File: src/rtl/dut_pkg.sv
// Shared types, sizes and the XY routing rule for the mesh router allocator.
package dut_pkg;

  localparam int unsigned NPORT      = 5;
  localparam int unsigned FLIT_WIDTH = 16;
  localparam int unsigned HALF_WIDTH = FLIT_WIDTH / 2;

  typedef enum logic [2:0] {
    EAST  = 3'd0,
    WEST  = 3'd1,
    NORTH = 3'd2,
    SOUTH = 3'd3,
    LOCAL = 3'd4
  } port_t;

  typedef enum logic [1:0] {
    IDLE,
    ARB,
    ROUTE,
    GRANT
  } sw_state_t;

  // Dimension-ordered routing: resolve X first, then Y; equal in both means deliver locally.
  function automatic port_t xy_route(input logic [FLIT_WIDTH-1:0] header,
                                     input logic [FLIT_WIDTH-1:0] router_addr);
    logic [HALF_WIDTH-1:0] tx, ty, lx, ly;
    tx = header[FLIT_WIDTH-1:HALF_WIDTH];
    ty = header[HALF_WIDTH-1:0];
    lx = router_addr[FLIT_WIDTH-1:HALF_WIDTH];
    ly = router_addr[HALF_WIDTH-1:0];
    if (tx > lx)      return EAST;
    else if (tx < lx) return WEST;
    else if (ty > ly) return NORTH;
    else if (ty < ly) return SOUTH;
    else              return LOCAL;
  endfunction

endpackage

File: src/rtl/rr_arbiter.sv
// Combinational round-robin picker: first set request after ptr, wrapping at N-1.
module rr_arbiter #(
  parameter  int unsigned N  = 5,
  localparam int unsigned IW = $clog2(N)
) (
  input  logic [N-1:0]  req,
  input  logic [IW-1:0] ptr,
  output logic [N-1:0]  grant,
  output logic [IW-1:0] idx,
  output logic          valid
);

  int unsigned cand;

  // Scan offsets 1..N from the pointer so the last winner has lowest priority.
  always_comb begin
    grant = '0;
    idx   = '0;
    valid = 1'b0;
    cand  = 0;
    for (int unsigned off = 1; off <= N; off++) begin
      cand = 32'(ptr) + off;
      if (cand >= N) cand = cand - N;
      if (!valid && req[cand]) begin
        valid       = 1'b1;
        grant[cand] = 1'b1;
        idx         = IW'(cand);
      end
    end
  end

endmodule

File: src/rtl/switch_control.sv
// Switch allocator: round-robin selects a header, XY-routes it, grants a free
// output and holds the crossbar/credit tables until the packet finishes.
module switch_control
  import dut_pkg::*;
(
  input  logic                        clock,
  input  logic                        reset,
  input  logic [FLIT_WIDTH-1:0]       router_addr,
  input  logic [NPORT-1:0]            h,
  input  logic [NPORT*FLIT_WIDTH-1:0] header_i,
  input  logic [NPORT-1:0]            pkt_done,
  output logic [NPORT-1:0]            ack_h,
  output logic [NPORT-1:0]            in_active,
  output logic [NPORT-1:0]            out_busy,
  output logic [NPORT*3-1:0]          in_sel,
  output logic [NPORT*3-1:0]          out_sel
);

  sw_state_t             state, state_n;
  logic [2:0]            rr;
  logic [2:0]            sel;
  logic [NPORT-1:0]      sel_oh;
  port_t                 dest;

  logic [NPORT-1:0]      req;
  logic [NPORT-1:0]      arb_grant;
  logic [2:0]            arb_idx;
  logic                  arb_valid;

  logic [FLIT_WIDTH-1:0] hdr_sel;
  port_t                 route_dest;
  logic                  route_blocked;

  logic [NPORT-1:0]      rel_in;
  logic [NPORT-1:0]      rel_out;
  logic [NPORT-1:0]      active_n;
  logic [NPORT-1:0]      busy_n;

  logic [2:0]            in_sel_q  [NPORT];
  port_t                 out_sel_q [NPORT];

  // Inputs that already own a connection cannot request again.
  assign req = h & ~in_active;

  rr_arbiter #(.N(NPORT)) u_arb (
    .req   (req),
    .ptr   (rr),
    .grant (arb_grant),
    .idx   (arb_idx),
    .valid (arb_valid)
  );

  // Header of the currently selected input and its XY destination.
  always_comb begin
    hdr_sel = '0;
    for (int unsigned p = 0; p < NPORT; p++) begin
      if (sel == 3'(p)) hdr_sel = header_i[p*FLIT_WIDTH +: FLIT_WIDTH];
    end
    route_dest = xy_route(hdr_sel, router_addr);
  end

  // Outputs freed this cycle by end-of-packet pulses from active inputs.
  always_comb begin
    rel_in  = pkt_done & in_active;
    rel_out = '0;
    for (int unsigned i = 0; i < NPORT; i++) begin
      if (rel_in[i]) rel_out[out_sel_q[i]] = 1'b1;
    end
    route_blocked = out_busy[route_dest] | rel_out[route_dest];
  end

  // Next-state decode for the allocation loop.
  always_comb begin
    state_n = state;
    case (state)
      IDLE:    if (|req) state_n = ARB;
      ARB:     state_n = arb_valid ? ROUTE : IDLE;
      ROUTE:   state_n = route_blocked ? IDLE : GRANT;
      GRANT:   state_n = IDLE;
      default: state_n = IDLE;
    endcase
  end

  // Grant pulse is a pure decode of the GRANT state.
  always_comb begin
    ack_h = '0;
    if (state == GRANT) ack_h = sel_oh;
  end

  // State register.
  always_ff @(posedge clock or negedge reset) begin
    if (!reset) state <= IDLE;
    else        state <= state_n;
  end

  // Arbitration pointer, selected input and routed destination.
  always_ff @(posedge clock or negedge reset) begin
    if (!reset) begin
      rr     <= 3'(LOCAL);
      sel    <= '0;
      sel_oh <= '0;
      dest   <= EAST;
    end else begin
      if (state == ARB && arb_valid) begin
        rr     <= arb_idx;
        sel    <= arb_idx;
        sel_oh <= arb_grant;
      end
      if (state == ROUTE && !route_blocked) dest <= route_dest;
    end
  end

  // Releases and the new grant are merged so both land on the same edge.
  always_comb begin
    active_n = in_active & ~rel_in;
    busy_n   = out_busy & ~rel_out;
    if (state == GRANT) begin
      active_n[sel]  = 1'b1;
      busy_n[dest]   = 1'b1;
    end
  end

  // Connection tables.
  always_ff @(posedge clock or negedge reset) begin
    if (!reset) begin
      in_active <= '0;
      out_busy  <= '0;
      for (int unsigned p = 0; p < NPORT; p++) begin
        in_sel_q[p]  <= '0;
        out_sel_q[p] <= EAST;
      end
    end else begin
      in_active <= active_n;
      out_busy  <= busy_n;
      if (state == GRANT) begin
        in_sel_q[dest] <= sel;
        out_sel_q[sel] <= dest;
      end
    end
  end

  // Flatten the per-port tables onto the output buses.
  always_comb begin
    in_sel  = '0;
    out_sel = '0;
    for (int unsigned p = 0; p < NPORT; p++) begin
      in_sel[p*3 +: 3]  = in_sel_q[p];
      out_sel[p*3 +: 3] = out_sel_q[p];
    end
  end

endmodule

File: config.mk
export PLATFORM = ihp-sg13g2
export DESIGN_NAME = switch_control
export DESIGN_NICKNAME = d
export VERILOG_FILES = /design/src/rtl/dut_pkg.sv /design/src/rtl/rr_arbiter.sv /design/src/rtl/switch_control.sv
export SDC_FILE = /design/constraint.sdc
export NUM_CORES = 1
export LEC_CHECK = 0
export BUFFER_PORTS_ARGS = -buffer_cell sg13g2_buf_2
export CAP_MARGIN = 30
export CORE_ASPECT_RATIO = 1.1
export CORE_MARGIN = 25
export CORE_UTILIZATION = 39
export CTS_CLUSTER_DIAMETER = 100
export DETAILED_ROUTE_END_ITERATION = 7
export MAX_ROUTING_LAYER = Metal4
export PLACE_DENSITY = 0.69
export SLEW_MARGIN = 15
export SYNTH_ARGS = -nofsm -noshare
export SYNTH_HDL_FRONTEND = slang
export SYNTH_SLANG_ARGS = --single-unit
File: constraint.sdc
create_clock -name clock -period 5.2 [get_ports clock]
set_input_delay 1.04 -clock clock [delete_from_list [all_inputs] [get_ports clock]]
set_output_delay 1.04 -clock clock [all_outputs]
set_load 0.02 [all_outputs]
==> reports/results.tsv, run 1 <==
metric	value	unit
cts_hold_buffers	0	
h-tree-depth	3	
p_per_area	221	nW/µm²
seqPwrFrac	0.352	
wire_per_inst	31.5	µm
crit_path_cell_trace	buf_2 -> mux2_1 -> a22oi_1 -> a21o_1 -> a22oi_1 -> a21o_1 -> a221oi_1 -> mux2_1 -> or2_1 -> a221oi_1	
placed_area	9590	µm²
grt_pass1_wl	35.9	mm
pre_cts_ws	2280	ps
busiest_layer	Metal2	
die_y	203	µm
slew_violations	0	
power_leakage	741	nW
cts_resized	0	
p_switching	836	µW
nets	862	
crit_arrival	2760	ps
maxCapViolCount	0	
die_w	189	µm
drv_fanout	0	
gp_congestion	0.780	
place_hpwl	20.2	mm
maxSlewHeadroom	0.739	
clkSinkCount	53	
yosysTopAreaCellShare	0.312	
crit_family	compound AO/OA/AOI/OAI gates	
critPathMaxFanout	5	
crit_type	in -> reg	
postSynthNetCount	688	
p_comb_frac	0.542	
period_share	0.523	
vias_per_cell	6.76	
vias	5104	
finalClockSkew	4.62	ps
overflow	0	
dieArea	38500	µm²
use_metal4	0.00195	
p_total	2.17	mW
crit_buf_inv	1	
grt_max_degree	9	
fmax	367	MHz
tns	0	ps
holdWs	289	ps
finalHoldViolations	0	
outcome	finished, final reports clean	
critPathMaxStageDelay	380	ps
start_kind	primary input	
ant_nets	0	
synth.area.top_cells	dfrbpq_1 (31%), mux2_1 (13%), nand2_1 (5.7%)	
grtUsageTotal	0.111	
fin_util	0.468	
syn_area	8330	µm²
nWellTaps	0	
drc_errors	0	
ir_drop	0.00486	V
portBuffers	152	
rsz0062_at_grt	false	
synthMostInstantiatedCell	nand2_1	
first_pass_iters	5	
yosys_warnings	1	
path_clk_slew	30	ps
placedCellCount	743	
setup_viol	0	
avgSynthCellArea	14.4	µm²
io_pins	153	
ys_types	38	
cts_root_buffer	buf_8	
cts_buffers	9	
worstSetupEndpointType	flip-flop	
ys_seq_area_frac	0.312	
synth_top_area_cell	dfrbpq_1	
antennaDiodeCount	0	
synth.cells.most_frequent	nand2_1 (65), mux2_1 (58), dfrbpq_1 (53)	
start_util	0.397	
drt-initial-drc-count	386	
synthFlopType	dfrbpq_1	
syn_inst	580	
clock_path_buffers	2	
grt_pass1_vias	5033	
p_int	1.33	mW
finalWorstSetupSlack	2480	ps
postCtsSetupBuffers	0	
layoutNonFillerInstCount	755	
use_metal2	0.201	
slowest_stage	a221oi_1	
drive_gt1_frac	0.225	
rows	40	
final_area	9820	µm²
synth-seq-cells	53	
fill_cells	1305	
coreArea	21000	µm²
worstSkewPairLatency	180	ps
totalWireLength	23.7	mm
cts_tree	done	
grt_antenna_before_repair	0	
p_clk_frac	0.106	
metal3_usage	0.127	
period_minus_slack	2720	ps
crit_required	5230	ps
p_sw_frac	0.386	
syn_to_final_growth	17.9	%
worst_pin_slew	654	ps
hp-class	reg -> reg	
## final timing paths
path                              start          to  slack, ps  cells after the start
min reg2reg                  in_sel[14]  in_sel[14]        290                      2
min in group asynchronous         reset  in_sel[10]       1070                      1
max                        header_i[75]     dest[0]       2480                     10
max reg2reg                      sel[2]     dest[0]       2620                     13
min                          in_sel[14]  in_sel[14]        290                      2
max in group asynchronous         reset      sel[2]       3450                      4
## metal layers
metal | wire (µm) | up-vias
Metal5 | 0 | -
Metal4 | 1160 | 0
Metal3 | 10600 | 196
Metal2 | 12000 | 2415
Metal1 | - | 2493
## layout by cell type, fill, tap and decap left out, types with 5 or more instances in the layout
cell,synthesis,final
a21o_1,23,23
a21oi_1,17,17
a221oi_1,15,15
a22oi_1,35,35
and2_1,16,16
and3_1,7,7
and4_1,6,6
buf_1,18,48
buf_2,6,152
buf_8,7,9
dfrbpq_1,53,53
inv_1,32,35
mux2_1,58,58
mux4_1,5,5
nand2_1,65,65
nand2b_1,24,24
nand3_1,28,28
nand3b_1,8,8
nand4_1,13,13
nor2_1,27,27
nor2b_1,22,22
nor3_1,15,15
nor4_1,16,16
o21ai_1,37,37
or2_1,7,7
## cells by family (layout without fill, tap and decap cells)
group / count (synthesis) / count (layout) / synth area share
xor+xnor: 3 / 3 / 0.00523
flops: 53 / 53 / 0.312
simple gates: 263 / 263 / 0.288
buf+inv: 70 / 245 / 0.0780
compound gates: 128 / 128 / 0.167
mux: 63 / 63 / 0.149
## state kept, by name (all words and copies together) (netlist names)
signal	flops
in_sel	15
out_sel	15
in_active	5
out_busy	5
sel_oh	4
dest	3
rr	3
state	2
sel	1
## worst min-delay path, stage by stage, from the launching register on
cell	delay [ps]
dfrbpq_1	180
nand2_1	40
o21ai_1	40
## final cells by class
| cell class | count | area (µm²) | share of cell area |
|---|---|---|---|
| clock buffers | 9 | 212 | 0.0216 |
| repair buffers | 200 | 1730 | 0.176 |
| flip-flops and latches | 53 | 2600 | 0.265 |
| inverters | 33 | 181 | 0.0185 |
| clock inverters | 3 | 16.3 | 0.00166 |
| multi-input cells | 457 | 5080 | 0.518 |
## power groups by stage
| stage | combinational (mW) | sequential (mW) | clock [mW] |
|---|---|---|---|
| floorplan | 0.890 | 0.774 | 0 |
| global placement | 1.13 | 0.766 | 0 |
| detailed placement | 1.16 | 0.767 | 0 |
| CTS | 1.16 | 0.762 | 0.232 |
| global route | 1.28 | 0.773 | 0.245 |
| finish | 1.17 | 0.762 | 0.229 |
No activity file was read; power rests on OpenSTA's default activity.
==> inputs of run 2 (changes only) <==
- ABC_AREA: default -> 1
- PLACE_DENSITY: 0.69 -> 0.72
- clock period: 5.2 -> 2.38 ns (I/O delays scaled with it)
==> run 2 against run 1 <==
Net effect:
- cell count up 15%
- global-route usage down 0.30 points
- clock skew shrank 1.4 ps
- die area down 3.5%
- combinational power up 96%
- critical path depth is 6 higher
- critical endpoint is now sel_oh[0]
==> reports/results.tsv, run 2 <==
metric	value	unit	change
outcome	finished, final reports clean		
synthXorXnorAreaFrac	0.00183		-0.00340
placedCellCount	853		+15%
ys_types	31		-18%
layoutNonFillerInstCount	868		+15%
yosys_warnings	1		unchanged
avgSynthCellArea	11.5	µm²	-20%
layout_common_cells	nand2_1 (193), buf_2 (153), nor2_1 (75), inv_1 (74), nand3_1 (67)		
syn_area	7930	µm²	-4.7%
ant_nets	0		unchanged
crit_required	2440	ps	-2790 ps
setup_viol	0		unchanged
maxCapViolCount	0		unchanged
crit_family	simple AND/OR/NAND/NOR gates		
synthFlopType	dfrbpq_1		
critPathMaxStageDelay	320	ps	-60 ps
tns	0	ps	unchanged
drive_gt1_frac	0.237		+0.0122
antennaDiodeCount	0		unchanged
yosysTopAreaCellShare	0.327		+0.0155
finalHoldViolations	0		unchanged
grtUsageTotal	0.108		-0.00301
synthMostInstantiatedCell	nand2_1		
synth-seq-cells	53		unchanged
nets	975		+13%
grt_pass1_vias	5062		+0.58%
cts_tree	done		
coreArea	20000	µm²	-4.9%
totalWireLength	21.6	mm	-9.2%
vias	4884		-4.3%
final_area	9490	µm²	-3.4%
ir_drop	0.0145	V	+200%
worstSetupEndpointType	flip-flop		
die_y	200	µm	-1.8%
p_switching	1.83	mW	+120%
final_common_cell	nand2_1		
maxSlewHeadroom	0.884		+0.145
crit_buf_inv	1		unchanged
crit_arrival	2130	ps	-630 ps
synth_top_area_cell	dfrbpq_1		
finalClockSkew	3.19	ps	-1.43 ps
power_leakage	687	nW	-7.4%
synth_mux_area_frac	0		-0.149
drc_errors	0		unchanged
grt_pass1_wl	32.9	mm	-8.3%
nWellTaps	0		unchanged
clock_path_buffers	2		unchanged
first_pass_iters	4		-1
period_minus_slack	2070	ps	
fmax	482	MHz	
synth_comb_area_leader	simple AND/OR/NAND/NOR gates		
hp-class	reg -> reg		
rows	39		-2.5%
drt-initial-drc-count	156		-60%
period_share	0.872		
postSynthNetCount	797		+16%
crit_path_cell_trace	nor2_2 -> nand2_2 -> o21ai_1 -> o21ai_1 -> nand2_1 -> a21oi_2 -> nand2_1 -> a21oi_2 -> nor2_1 -> nand2_2 -> nor2_2 -> nand2_1 -> nand3_1 -> buf_8 -> nor3_1 -> nor2_1		
synth.cells.most_frequent	nand2_1 (193), nor2_1 (76), inv_1 (71)		
rsz0062_at_grt	false		
p_clk_frac	0.111		+0.005
slew_violations	0		unchanged
syn_inst	689		+19%
grt_max_degree	9		unchanged
worst_pin_slew	292	ps	-362 ps
vias_per_cell	5.63		-17%
cpMostUsedCell	nand2_1		
crit_type	reg -> reg		
critPathMaxFanout	8		+3
cts_buffers	9		unchanged
drv_fanout	0		unchanged
worstSkewPairLatency	170	ps	about the same
start_kind	flip-flop		
clkSinkCount	53		unchanged
gp_congestion	0.755		-3.3%
dieArea	37100	µm²	-3.5%
fin_util	0.475		+0.00737
p_per_area	470	nW/µm²	+110%
cts_root_buffer	buf_8		
seqPwrFrac	0.375		+0.023
overflow	0		unchanged
pre_cts_ws	245	ps	-2040 ps
portBuffers	152		unchanged
slowest_stage	dfrbpq_1		
ys_seq_area_frac	0.327		+0.0155
io_pins	153		unchanged
path_clk_slew	30	ps	about the same
synth_compound_area_frac	0.117		-0.0508
die_w	186	µm	-1.8%
synth.area.top_cells	dfrbpq_1 (33%), nand2_1 (18%), nand3_1 (7.7%)		
grt_antenna_before_repair	0		unchanged
place_hpwl	18.7	mm	-7.6%
h-tree-depth	3		unchanged
synth-simple-area-share	0.454		+0.166
syn_to_final_growth	19.6	%	
placed_area	9230	µm²	-3.7%
p_int	2.62	mW	+97%
start_util	0.398		+0.000468
finalWorstSetupSlack	305	ps	-2170 ps
p_comb_frac	0.514		-0.028
wire_per_inst	24.8	µm	-21%
p_sw_frac	0.412		+0.0255
[run 2: layer usage]
layer   vias to the layer above  wire (µm)  track usage
Metal5                        -          0            -
Metal4                        0        477            0
Metal3                       92      10900        0.141
Metal2                     2173      10200        0.174
Metal1                     2619          -            -
[run 2: layout make-up]
type | count | area, µm²
clock buffers | 9 | 212
repair buffers | 186 | 1640
inverters | 79 | 470
multi-input cells | 538 | 4550
flip-flops and latches | 53 | 2600
fillers | 1305 | 10500
clock inverters | 3 | 16.3
[run 2: kinds of logic (layout without fill, tap and decap cells)]
family,count (synthesis),count (layout)
AO/OA/AOI/OAI,97,97
XOR/XNOR,1,1
buffers and inverters,98,277
flip-flops,53,53
AND/OR/NAND/NOR,440,440
[run 2: power by group through the flow]
| stage | registers (mW) | logic [mW] | clock network [mW] |
|---|---|---|---|
| 3_3_place_gp | 1.68 | 2.26 | 0 |
| 6_report | 1.67 | 2.29 | 0.494 |
| 2_1_floorplan | 1.70 | 1.68 | 0 |
| 4_1_cts | 1.67 | 2.28 | 0.501 |
| 5_1_grt | 1.69 | 2.58 | 0.535 |
| 3_5_place_dp | 1.68 | 2.27 | 0 |
[run 2: what timing repair did]
item	CTS	global route
endpoints found under the setup margin	0	3
hold endpoints to repair	0	0
hold buffers	0	0
resized for setup	0	2
setup buffers	0	3
[run 2: worst paths after layout]
path,slack (ps),end,from,depth (start not counted)
setup reg to reg,310,sel_oh[0],rr[1],16
hold / removal,290,in_sel[14],in_sel[14],2
setup / recovery,310,sel_oh[0],rr[1],16
min in group asynchronous,560,in_sel[4],reset,1
max in group asynchronous,1280,sel_oh[3],reset,3
hold reg to reg,290,in_sel[14],in_sel[14],2
[run 2: through the flow]
step,hold slack (ps),power (mW)
after floorplan,269,3.38
after global placement,277,3.94
after detailed placement,280,3.95
after CTS,290,4.45
after global routing,306,4.81
final,288,4.45
[run 2: worst register-to-register path, stage delays in order, from the launching register on]
cell and delay (ps):
dfrbpq_1 320, nor2_2 140, nand2_2 80, o21ai_1 130, o21ai_1 170, nand2_1 90
a21oi_2 100, nand2_1 90, a21oi_2 170, nor2_1 80, nand2_2 50, nor2_2 40
nand2_1 40, nand3_1 170, buf_8 140, nor3_1 110, nor2_1 50
==> inputs of run 3 (changes only) <==
- CORE_ASPECT_RATIO: 1.1 -> 1.2
==> run 3 against run 2 <==
Net effect:
- non-clock buffer count down 3
- clock-buffer cell count did not move
- flip-flop and latch count unchanged
==> reports/results.tsv, run 3 (synthesis results as in run 2) <==
metric	value	unit	change
outcome	finished, final reports clean		
r2r_cells	21		+5
postCtsSetupBuffers	0		unchanged
critPathMaxFanout	8		unchanged
setup_viol	0		unchanged
nWellTaps	0		unchanged
start_util	0.405		+0.00729
cts_root_buffer	buf_8		
die_y	206	µm	+3.3%
hp-class	reg -> reg		
finalHoldViolations	0		unchanged
ant_nets	0		unchanged
wire_per_inst	25.3	µm	+1.9%
final_common_cell	nand2_1		
crit_type	reg -> reg		
power_leakage	675	nW	-1.7%
crit_arrival	2190	ps	+60 ps
die_w	180	µm	-3.1%
r2r_slack	240	ps	-60 ps
slew_violations	0		unchanged
grt_max_degree	9		unchanged
grt_antenna_before_repair	0		unchanged
clock_path_buffers	2		unchanged
p_per_area	470	nW/µm²	about the same
worstSkewPairLatency	180	ps	about the same
period_share	0.898		+0.0267
drc_errors	0		unchanged
fill_cells	1240		-5.0%
gp_congestion	0.764		+1.2%
dieArea	37200	µm²	+0.12%
first_pass_iters	4		unchanged
coreArea	19600	µm²	-1.8%
overflow	0		unchanged
vias_per_cell	5.75		+2.1%
grt_pass1_wl	33.2	mm	+0.81%
grtUsageTotal	0.109		+0.000929
rows	40		+2.6%
place_hpwl	18.8	mm	+0.86%
maxSlewHeadroom	0.881		-0.00269
r2r_end	state[0]		
hold_path_end	in_sel[9]		
portBuffers	152		unchanged
syn_to_final_growth	19.1	%	
hold_depth	2		unchanged
h-tree-depth	3		unchanged
rsz0062_at_grt	false		
placedCellCount	853		unchanged
cts_buffers	9		unchanged
hold_start	in_sel[9]		
worstSetupEndpointType	flip-flop		
tns	0	ps	unchanged
start_kind	flip-flop		
path_clk_slew	30	ps	about the same
totalWireLength	21.9	mm	+1.5%
period_minus_slack	2140	ps	+63.5 ps
maxCapViolCount	0		unchanged
drive_gt1_frac	0.238		+0.000823
grt_pass1_vias	4929		-2.6%
cts_tree	done		
crit_required	2430	ps	about the same
io_pins	153		unchanged
ir_drop	0.00736	V	-49%
vias	4971		+1.8%
finalClockSkew	3.08	ps	-0.113 ps
antennaDiodeCount	0		unchanged
drt-initial-drc-count	283		+81%
timing.rr.start	rr[0]		
worst_pin_slew	299	ps	+6.75 ps
drv_fanout	0		unchanged
layoutNonFillerInstCount	865		-0.35%
nets	972		-0.31%
layout_common_cells	nand2_1 (193), buf_2 (155), nor2_1 (75), inv_1 (74), nand3_1 (67)		
clkSinkCount	53		unchanged
fmax	468	MHz	-3.0%
[run 3: metrics by stage]
step / setup slack (ps) / utilization / power [mW] / cell area [µm²] / hold WS (ps)
finish: 242 / 0.482 / 4.44 / 9450 / 287
global route: 12.6 / 0.482 / 4.77 / 9450 / 303
CTS: 235 / 0.482 / 4.44 / 9450 / 291
detailed placement: 254 / 0.470 / 3.93 / 9220 / 281
global placement: 326 / 0.470 / 3.93 / 9220 / 277
floorplan: 625 / - / 3.38 / 7930 / 269
[run 3: layer usage]
layer | GRT usage | vias up | wire, µm
Metal4 | 0 | 0 | 540
Metal5 | - | - | 0
Metal1 | - | 2614 | -
Metal3 | 0.133 | 100 | 10600
Metal2 | 0.187 | 2257 | 10700
[run 3: repair_timing]
| item | 4_1_cts | 5_1_grt |
|---|---|---|
| endpoints found under the setup margin | 0 | 4 |
| hold buffers | 0 | 0 |
| resized for setup | 0 | 1 |
[run 3: cell type report]
class / instances / area, µm² / area share
Sequential cell: 53 / 2600 / 0.275
Clock inverter: 3 / 16.3 / 0.00173
Inverter: 79 / 470 / 0.0497
Timing Repair Buffer: 183 / 1610 / 0.170
Multi-Input combinational cell: 538 / 4550 / 0.481
Clock buffer: 9 / 212 / 0.0225
[run 3: where the power goes]
group          internal (mW)  switching [mW]  total, mW
Sequential              1.53           0.134       1.66
Clock                  0.282           0.213      0.495
Combinational          0.795            1.49       2.28
Total                   2.60            1.84       4.44
[run 3: how the worst max path moves through the flow]
stage               startpoint        to  slack, ps  cells past startpoint
finish                   rr[0]  state[0]        240                     21
global route             rr[0]  state[0]         10                     18
CTS                      rr[1]  state[0]        240                     21
detailed placement       rr[1]  state[0]        250                     21
global placement         rr[0]   dest[2]        330                     20
floorplan                 h[3]    sel[2]        620                     17
[run 3: critical path, stage by stage, from the launching register on]
cell and delay (ps):
dfrbpq_1 320, nor2_1 180, buf_2 150, buf_1 90, nand3_1 40, nand2_1 60, nor2b_1 100, nand2_1 80
nand2_1 40, nand2_1 80, inv_1 50, nand2_2 60, nor2_2 80, nand2_2 90, nor2_2 70, nand2_2 80
nand2_2 60, nand2_2 40, nor2b_1 80, nor2b_2 80, nand2_2 100, a21oi_1 90
